### src/rtl/gray_decoder.sv
// rtl/gray_decoder.sv - Gray bus synchronizer, decoder and step tracker
// Decodes a synchronized Gray bus and classifies each change as +1, -1 or an illegal jump.
module gray_decoder #(
  parameter int WIDTH       = 4,
  parameter int SYNC_STAGES = 2,
  parameter int POS_W       = 16
) (
  input  logic               clk,
  input  logic               reset,
  input  logic [WIDTH-1:0]   gray_in,
  input  logic               clear,
  output logic [WIDTH-1:0]   binary,
  output logic               valid,
  output logic               step_up,
  output logic               step_down,
  output logic               wrap,
  output logic               error,
  output logic [POS_W-1:0]   position,
  output logic [7:0]         err_count
);

  localparam int FILL_W = $clog2(SYNC_STAGES + 1);
  localparam logic [FILL_W-1:0] FILL_LAST = FILL_W'(SYNC_STAGES);
  localparam logic [WIDTH-1:0]  ALL_ONES  = {WIDTH{1'b1}};

  logic [WIDTH-1:0]  sync_q [SYNC_STAGES];
  logic [WIDTH-1:0]  g;
  logic [WIDTH-1:0]  d;
  logic [WIDTH-1:0]  diff;
  logic [FILL_W-1:0] fill;

  logic [FILL_W-1:0] fill_n;
  logic [WIDTH-1:0]  binary_n;
  logic              valid_n;
  logic              step_up_n;
  logic              step_down_n;
  logic              wrap_n;
  logic              error_n;
  logic [POS_W-1:0]  position_n;
  logic [7:0]        err_count_n;

  always_ff @(posedge clk or posedge reset) begin
    if (reset) begin
      for (int i = 0; i < SYNC_STAGES; i++) sync_q[i] <= '0;
    end else begin
      sync_q[0] <= gray_in;
      for (int i = 1; i < SYNC_STAGES; i++) sync_q[i] <= sync_q[i-1];
    end
  end

  assign g = sync_q[SYNC_STAGES-1];

  // Running XOR from the MSB down turns Gray into binary.
  always_comb begin
    logic acc;
    acc = 1'b0;
    d   = '0;
    for (int i = WIDTH - 1; i >= 0; i--) begin
      acc  = acc ^ g[i];
      d[i] = acc;
    end
  end

  assign diff = d - binary;

  always_comb begin
    fill_n      = fill;
    binary_n    = binary;
    valid_n     = valid;
    step_up_n   = 1'b0;
    step_down_n = 1'b0;
    wrap_n      = 1'b0;
    error_n     = 1'b0;
    position_n  = position;
    err_count_n = err_count;

    if (!valid) begin
      // Wait for the synchronizer to fill before trusting g as a reference.
      if (fill == FILL_LAST) begin
        binary_n = d;
        valid_n  = 1'b1;
      end else begin
        fill_n = fill + FILL_W'(1);
      end
    end else begin
      binary_n = d;
      if (diff == WIDTH'(0)) begin
        step_up_n = 1'b0;
      end else if (diff == WIDTH'(1)) begin
        step_up_n  = 1'b1;
        wrap_n     = (binary == ALL_ONES);
        position_n = position + POS_W'(1);
      end else if (diff == ALL_ONES) begin
        step_down_n = 1'b1;
        wrap_n      = (binary == '0);
        position_n  = position - POS_W'(1);
      end else begin
        error_n = 1'b1;
        if (err_count != 8'hFF) err_count_n = err_count + 8'd1;
      end
    end

    if (clear) begin
      step_up_n   = 1'b0;
      step_down_n = 1'b0;
      wrap_n      = 1'b0;
      error_n     = 1'b0;
      position_n  = '0;
      err_count_n = '0;
    end
  end

  always_ff @(posedge clk or posedge reset) begin
    if (reset) begin
      fill      <= '0;
      binary    <= '0;
      valid     <= 1'b0;
      step_up   <= 1'b0;
      step_down <= 1'b0;
      wrap      <= 1'b0;
      error     <= 1'b0;
      position  <= '0;
      err_count <= '0;
    end else begin
      fill      <= fill_n;
      binary    <= binary_n;
      valid     <= valid_n;
      step_up   <= step_up_n;
      step_down <= step_down_n;
      wrap      <= wrap_n;
      error     <= error_n;
      position  <= position_n;
      err_count <= err_count_n;
    end
  end

endmodule

### config.mk
export PLATFORM = ihp-sg13g2
export DESIGN_NAME = gray_decoder
export DESIGN_NICKNAME = d
export VERILOG_FILES = /design/src/rtl/gray_decoder.sv
export SDC_FILE = /design/constraint.sdc
export NUM_CORES = 1
export LEC_CHECK = 0
export ABC_CLOCK_PERIOD_IN_PS = 4800
export BUFFER_PORTS_ARGS = -buffer_cell sg13g2_buf_4
export CORE_ASPECT_RATIO = 0.9
export CORE_MARGIN = 24
export CORE_UTILIZATION = 40
export DETAILED_ROUTE_END_ITERATION = 12
export PLACE_DENSITY = 0.68
export SLEW_MARGIN = 10
export SYNTH_ARGS = -nofsm -noshare
export SYNTH_HDL_FRONTEND = slang
export SYNTH_SLANG_ARGS = --single-unit
### constraint.sdc
create_clock -name clk -period 4.8 [get_ports clk]
set_clock_uncertainty 0.1 [all_clocks]
set_input_delay 0.96 -clock clk [delete_from_list [all_inputs] [get_ports clk]]
set_output_delay 0.96 -clock clk [all_outputs]
set_load 0.02 [all_outputs]
==> metrics.txt, run 1 <==
final antenna diode count=0; Routed Wire Length=9182 µm; CP Class=reg2reg; worst path bufs/invs=2; Metal4 Routed Length=70 µm; crit-path cells=xor2_1 -> xnor2_1 -> mux2_2 -> and2_1 -> a221oi_1 -> buf_1 -> buf_1 -> mux2_1 -> nor3_1 -> mux2_1; number of setup violations in the final report=0; Metal3 routed WL=approximately 4100 µm; Via Count=about 2300; #FFs+latches synth=between 40 and 50; H-tree depth=3; number of remaining DRC errors=0; Distinct cells, synth=32; cts-stage hold buffer count=0; cts bufs inserted=9; Worst Path Max Fanout=8; crit path max-delay cell type=xnor2_1; Compound-Gate Fraction of Synth Area=about 8%; Stages on worst setup path=10; Overall Global Routing Usage=roughly 5%; Startpoint Class=register; per-cell routed wire length=about 25 µm; Mean Syn Cell Area=approximately 16 µm²; Worst EP required=between 4 and 5 ns; Worst-path clk slew=approximately 0.05 ns; fmax=357.2 MHz; Worst-Skew Late Latency=roughly 0.23 ns; Port Buffers=39; fin util=between 40 and 50%; Reg2Reg Depth=10; First-pass DRT Iterations=4; RSZ-0062 raised after global routing=false; Tapcells=0; Max-slew headroom=85.08%; crit path capture type=register; fraction of layout cells with a size suffix above 1=about 18%; number of global-route vias before repair=around 2400; CTS tree=built; CTS root buf=buf_4; slew at the pin closest to its max-slew limit=0.3742 ns; largest area contributor in the netlist=dfrbpq_1; post-DP HPWL=roughly 7000 µm; Core Area=~0.012 mm²; Lkg Pwr=0.4236 µW; Max VDD drop=about 1.8 mV; clock sinks=43; synthesized area=around 0.005 mm²; die area=roughly 0.026 mm²; first-pass GRT wire length=approximately 15000 µm; RePlAce Congestion=0.4942; max-fanout violation count=0; Routed Antenna Nets=0; initial core utilization=between 40% and 50%; Final Hold Fails=0; via/cell ratio=between 6 and 7; xor-xnor portion of the synthesized cell area=approximately 3.2%; largest net degree at the start of global routing=9; Period Utilization, post-route=about three fifths; Iter 0 DRT Violations=124; Seq/Total Area, Yosys=41.79%; # resized after CTS=0; Final Max Tran Viols=0; mux contribution to synthesized area=between 10% and 20%; I/O pin cnt=40; commonest non-fill, non-tap cells in the layout=buf_4, dfrbpq_1, nor2_1, mux2_1, buf_1; post-CTS setup buffer count=0; largest family of logic cells by synthesized area=simple AND/OR/NAND/NOR gates; delay-heaviest family, CP=XOR/XNOR gates; Setup WS pre-CTS=approximately 2.0 ns; Cell Count, Final, Fillers Out=374; die height=154.5 µm; Mapped Nets=about 320; Fin Setup TNS=0 ns; max incr delay on CP=roughly 0.40 ns; WL Metal2=roughly 5000 µm; Max clock buf depth=2; commonest non-fill, non-tap cell in the layout=buf_4; worst hold path depth=0; slack of the worst reg-to-reg path=between 2 and 2.5 ns; share of the synthesized area in the top cell type=a little over two fifths; critical path data arrival time=around 2.8 ns; area grow syn2layout=14.36%; Syn Inst Count=between 300 and 400; Synthesis Warnings=1; initial antenna violation count=0; Final Critical Period=2.800 ns; Max Cap Viol=0; row cnt=27; power density over the cells=195.4 mW/mm²; Simple-Gate Fraction of Synth Area=between 30% and 40%; Placed Instances=360; Die X=approximately 170 µm; Final nets=around 380; total grt overflow=0; outcome=completed; Area contributors post-synth=dfrbpq_1, mux2_1, nor2_1; worst hold path type=reg2reg; Worst Setup Slack, final=2.000 ns
## state kept, by name, indices dropped and copies added (netlist names)
register	cells
sync_q	4
fill	2
step_down	1
g	4
step_up	1
wrap	1
position	16
err_count	8
valid	1
binary	4
error	1
## per-stage QoR
step	total power, µW	hold slack [ns]	area, µm²
global route	1189	0.09810	5764
detailed placement	978.5	0.08422	5607
floorplan	875.7	0.08358	5040
finish	1126	0.09140	5764
global placement	968.8	0.08416	5607
CTS	1134	0.09352	5764
## synth_stat cells, drive strengths merged
master / number
a21o: 2
a21oi: 10
a221oi: 7
a22oi: 3
and2: 5
and3: 2
and4: 2
buf: 15
dfrbpq: 43
inv: 15
mux2: 32
nand2: 18
nand2b: 11
nand3: 15
nand3b: 2
nand4: 4
nor2: 25
nor2b: 17
nor3: 25
nor4: 1
o21ai: 17
or2: 12
or3: 14
or4: 4
xnor2: 8
xor2: 3
## power by group
part | total (µW) | internal, µW | switching [µW]
registers | 584 | 542 | 41.5
clock network | 155 | 72.0 | 83.0
logic | 387 | 220 | 167
## metal layers
| layer | track usage, % | up-vias | part of all wire, % |
|---|---|---|---|
| Metal5 | 0 | - | 0 |
| Metal4 | 0 | 0 | 0.76 |
| Metal3 | 7.888 | 21 | 44 |
| Metal2 | 13.20 | 1043 | 55 |
| Metal1 | - | 1245 | - |
## path summary, 6_finish.rpt
check,end,startpoint
max,position[8],g[3]
min,g[0],sync_q[4]
max reg2reg,position[8],g[3]
min reg2reg,g[0],sync_q[4]
max in group asynchronous,step_up,reset
min in group asynchronous,position[5],reset
## cell type report
type	count	area [µm²]
fillers	707	6287
multi-input cells	239	2678
flip-flops and latches	43	2107
repair buffers	63	740.3
clock buffers	9	130.6
inverters	15	81.65
clock inverters	5	27.22
## logic make-up after synthesis
logic type             Yosys count
AO/OA/AOI/OAI                   39
AND/OR/NAND/NOR                157
multiplexers                    32
flip-flops                      43
buffers and inverters           30
XOR/XNOR                        11
Note: power is estimated with default switching activity, not from simulation.
==> inputs of run 2 (changes only) <==
ABC_CLOCK_PERIOD_IN_PS = 2900   (was 4800)
clock period = 2.9 ns   (was 4.8 ns; I/O delays follow)
==> run 2 against run 1 <==
Total power rose by 65%. Sequential power rose by 65%. Sequential share of layout area barely moved. Wire length fell by 1.4%. Count of clock-buffer cells in the layout did not move. Non-clock buffer count rose by 1. Core utilization rose by 0.060 points. Die area did not move. Register-to-register slack got worse by 1.8 ns. Clock power rose by 67%. Design area rose by 0.13%. Highest routed layer is now Metal5.
==> metrics.txt, run 2 (synthesized netlist as in run 1, its figures left out) <==
H-tree depth=3; die area=0.02570 mm²; register share of total power=approximately half; Port Buffers=39; delay-heaviest family, CP=XOR/XNOR gates; max incr delay on CP=about 0.4 ns; Worst EP required=between 2 and 3 ns; CP Class=reg2reg; first-pass GRT wire length=~15000 µm; post-DP HPWL=between 6000 and 7000 µm; slack of the worst reg-to-reg path=approximately 0.23 ns; number of setup violations in the final report=0; Routed Wire Length=slightly above 9000 µm; crit path max-delay cell type=xnor2_1; R2R Path End=position[8]; initial antenna violation count=0; cts bufs inserted=9; Final Cell Area=~0.0058 mm²; commonest non-fill, non-tap cells in the layout=buf_4, dfrbpq_1, nor2_1, buf_1, mux2_1; number of remaining DRC errors=0; Top reg by flops=position; Largest regs=position (16), err_count (8); Tapcells=0; row cnt=27; final antenna diode count=0; Final Max Tran Viols=0; Placed Instances=between 300 and 400; Reg2Reg Depth=9; Lkg Pwr=0.4241 µW; crit path capture type=register; I/O pin cnt=40; Clk pwr share=between 10% and 20%; switching power=roughly 480 µW; initial core utilization=41.82%; Final Hold Fails=0; Max-slew headroom=a little over four fifths; Worst R2R Start=g[3]; commonest non-fill, non-tap cell in the layout=buf_4; area grow syn2layout=14.51%; slew at the pin closest to its max-slew limit=0.3888 ns; total grt overflow=0; Worst-path clk slew=0.05 ns; Startpoint Class=register; Iter 0 DRT Violations=170; Die X=about 170 µm; Cell Count, Final, Fillers Out=between 300 and 400; max FFs per register=16; CTS root buf=buf_4; die height=approximately 150 µm; max-fanout violation count=0; Worst Hold Launch=sync_q[4]; Worst-Skew Late Latency=approximately 0.23 ns; Routed Antenna Nets=0; fraction of layout cells with a size suffix above 1=between 10% and 20%; via/cell ratio=roughly 6.3; most used cell, CP=mux2_1; Worst Path Max Fanout=8; RePlAce Congestion=slightly below 0.5; fmax=between 300 and 400 MHz; Final Critical Period=between 2 and 3 ns; Critical Path Start=g[3]; post-CTS setup buffer count=0; Comb power frac=around 34%; critical path data arrival time=between 2 and 3 ns; Setup WS pre-CTS=around 0.25 ns; Period Utilization, post-route=91.99%; worst hold path depth=0; largest net degree at the start of global routing=9; crit-path cells=xor2_1 -> xnor2_1 -> mux2_2 -> and2_1 -> a221oi_1 -> buf_1 -> mux2_1 -> nor3_1 -> mux2_1; Net Sw Frac=between 20 and 30%; Worst Setup Slack, final=about 0.23 ns; Overall Global Routing Usage=between 5 and 6%; Hold EP=g[0]; Max VDD drop=between 6 and 7 mV; Pwr Total=approximately 1900 µW; First-pass DRT Iterations=4; Core Area=around 0.012 mm²; number of global-route vias before repair=~2500; Fin Setup TNS=0 ns; Int Pwr=around 1400 µW; power density over the cells=~320 mW/mm²; CTS tree=built; worst hold path type=reg2reg; RSZ-0062 raised after global routing=false; Max clock buf depth=2; # resized after CTS=0; dpl cell area=0.005614 mm²; Final nets=between 300 and 400; worst path bufs/invs=1; Max Cap Viol=0; per-cell routed wire length=approximately 24 µm; Via Count=~2400; outcome=completed; clock sinks=43; cts-stage hold buffer count=0
[run 2: cell count changes in the layout (fill, tap and decap cells not counted), sizes merged]
cell / previous run / this run
buf: 72 / 73
[run 2: power by group through the flow]
stage / combinational (µW) / clock, µW / sequential (µW)
after floorplan: 453 / 0 / 997
after global placement: 630 / 0 / 973
after detailed placement: 639 / 0 / 977
after CTS: 644 / 269 / 967
after global routing: 698 / 293 / 978
final: 638 / 259 / 966
[run 2: how the worst max path moves through the flow]
| stage | cells past startpoint | to |
|---|---|---|
| finish | 9 | position[8] |
| global route | 9 | position[8] |
| CTS | 9 | position[8] |
| detailed placement | 9 | position[8] |
| global placement | 9 | position[8] |
| floorplan | 10 | position[8] |
[run 2: routing by layer]
layer / vias up / GRT usage [%] / routed length (µm)
Metal1: 1245 / - / -
Metal5: - / 0 / 8
Metal3: 47 / 7.915 / 4173
Metal4: 2 / 0.1052 / 315
Metal2: 1058 / 12.73 / 4553
[run 2: metrics by stage]
| step | hold slack, ns | util, % |
|---|---|---|
| 3_3_place_gp | 0.08407 | 46.58 |
| 5_1_grt | 0.09456 | 47.89 |
| 4_1_cts | 0.09254 | 47.89 |
| 2_1_floorplan | 0.08358 | - |
| 6_report | 0.09550 | 47.89 |
| 3_5_place_dp | 0.08422 | 46.58 |
[run 2: final cells by class]
cell class | count | area, µm²
clock buffers | 9 | 130.6
clock inverters | 5 | 27.22
fillers | 702 | 6280
inverters | 15 | 81.65
multi-input cells | 239 | 2678
flip-flops and latches | 43 | 2107
repair buffers | 64 | 747.5
==> inputs of run 3 (changes only) <==
--- a/config.mk
+++ b/config.mk
@@ -17,2 +17,3 @@
 export SYNTH_HDL_FRONTEND = slang
 export SYNTH_SLANG_ARGS = --single-unit
+export TNS_END_PERCENT = 5
==> constraint.sdc (replaced) <==
create_clock -name clk -period 2.9 [get_ports clk]
set_clock_uncertainty 0.1 [all_clocks]
set_input_delay 0.29 -clock clk [delete_from_list [all_inputs] [get_ports clk]]
set_output_delay 0.29 -clock clk [all_outputs]
set_load 0.02 [all_outputs]
==> run 3 against run 2 <==
Register-to-register slack improved by 0.02 ns. Worst hold slack got worse by 0.056 ns. First-iteration DRC count rose by 12%. Critical path depth did not move. Clock power barely moved. Sequential power barely moved. Critical endpoint is now position[3].
==> metrics.txt, run 3 (synthesized netlist as in run 1, its figures left out) <==
RePlAce Congestion=0.4945; Routed Antenna Nets=0; max FFs per register=16; Startpoint Class=register; number of remaining DRC errors=0; worst hold path type=in2reg; Tapcells=0; Iter 0 DRT Violations=190; row cnt=27; Final nets=378; Max Cap Viol=0; slew at the pin closest to its max-slew limit=0.3733 ns; critical path data arrival time=between 2 and 3 ns; Max-slew headroom=85.11%; commonest non-fill, non-tap cell in the layout=buf_4; Port Buffers=39; post-DP HPWL=between 7000 and 8000 µm; clock sinks=43; Routed Wire Length=9365 µm; max incr delay on CP=0.38 ns; largest net degree at the start of global routing=9; Overall Global Routing Usage=under 10%; Final Critical Period=approximately 2.6 ns; most used cell, CP=mux2_1; commonest non-fill, non-tap cells in the layout=buf_4, dfrbpq_1, nor2_1, mux2_1, buf_1; area grow syn2layout=14.36%; Lkg Pwr=0.4252 µW; Worst EP required=2.92 ns; # resized after CTS=0; H-tree depth=3; CP Class=reg2reg; layer with the highest usage=Metal2; number of setup violations in the final report=0; Via Count=~2300; Fillers=a little over 700; slack of the worst reg-to-reg path=between 0.2 and 0.3 ns; Max clock buf depth=2; Reg2Reg Depth=9; cts bufs inserted=9; Core Area=0.01205 mm²; delay-heaviest family, CP=XOR/XNOR gates; Period Utilization, post-route=approximately nine tenths; fraction of layout cells with a size suffix above 1=18.18%; Stages on worst setup path=9; worst path bufs/invs=1; Largest regs=position (16), err_count (8); CTS tree=built; Max VDD drop=between 6 and 7 mV; RSZ-0062 raised after global routing=false; outcome=completed; Worst Path Max Fanout=8; Top reg by flops=position; crit-path cells=xor2_1 -> xnor2_1 -> mux2_2 -> and2_1 -> a221oi_1 -> buf_1 -> mux2_1 -> nor3_2 -> mux2_1; Die X=around 170 µm; Metal3 routed WL=roughly 4000 µm; fmax=approximately 380 MHz; worst hold path depth=1; initial antenna violation count=0; cts-stage hold buffer count=0; Worst-Skew Late Latency=between 0.2 and 0.25 ns; first-pass GRT wire length=15040 µm; Final Max Tran Viols=0; number of global-route vias before repair=between 2000 and 2500; I/O pin cnt=40; via/cell ratio=about 6.3; WL Metal2=between 5000 and 6000 µm; per-cell routed wire length=between 20 and 30 µm; crit path capture type=register; Metal4 global-route usage=less than 1%; crit path max-delay cell type=xnor2_1; Metal4 Routed Length=roughly 170 µm; power density over the cells=323.8 mW/mm²; Pwr Total=between 1500 and 2000 µW; max-fanout violation count=0; Worst Setup Slack, final=0.2555 ns; post-CTS setup buffer count=0; total grt overflow=0; final antenna diode count=0; die height=about 150 µm; Metal2 Usage GRT=13.43%; First-pass DRT Iterations=4; Metal3 usage=between 7 and 8%; Worst-path clk slew=about 0.05 ns; Fin Setup TNS=0 ns; Final Hold Fails=0; Setup WS pre-CTS=roughly 0.28 ns; CTS root buf=buf_4; die area=~0.026 mm²; initial core utilization=around two fifths
## run 3: cell count changes in the layout (fill, tap and decap cells not counted)
cell / previous run / this run
buf_1: 25 / 24
## run 3: layer usage
metal	share of wire, %	up-vias
Metal5	0	-
Metal4	1.8	0
Metal3	42	46
Metal2	56	1050
Metal1	-	1245
## run 3: area by class of cell
| cell class | count | area (µm²) | share of cell area, % |
|---|---|---|---|
| clock inverter | 5 | 27.22 | 0.4721 |
| multi-input combinational | 239 | 2678 | 46.46 |
| clock buffer | 9 | 130.6 | 2.266 |
| inverter | 15 | 81.65 | 1.416 |
| sequential | 43 | 2107 | 36.54 |
| timing repair buffer | 63 | 740.3 | 12.84 |
## run 3: worst paths after layout
path	startpoint	to
setup / recovery	g[3]	position[3]
hold / removal	gray_in[0]	sync_q[4]
setup reg to reg	g[3]	position[3]
hold reg to reg	sync_q[6]	g[2]
max in group asynchronous	reset	position[12]
min in group asynchronous	reset	err_count[0]
## run 3: power by group
part | switching, µW | internal, µW | total (µW)
Combinational | 277 | 364 | 641
Clock | 140 | 119 | 259
Sequential | 68.8 | 897 | 966
## run 3: through the flow
step	hold WS [ns]	instance area (µm²)	std cells	util, %
2_1_floorplan	0.08358	5040	312	-
3_3_place_gp	0.08459	5607	360	46.52
3_5_place_dp	0.08618	5607	360	46.52
4_1_cts	0.02514	5764	374	47.83
5_1_grt	0.007026	5764	374	47.83
6_report	0.03935	5764	374	47.83
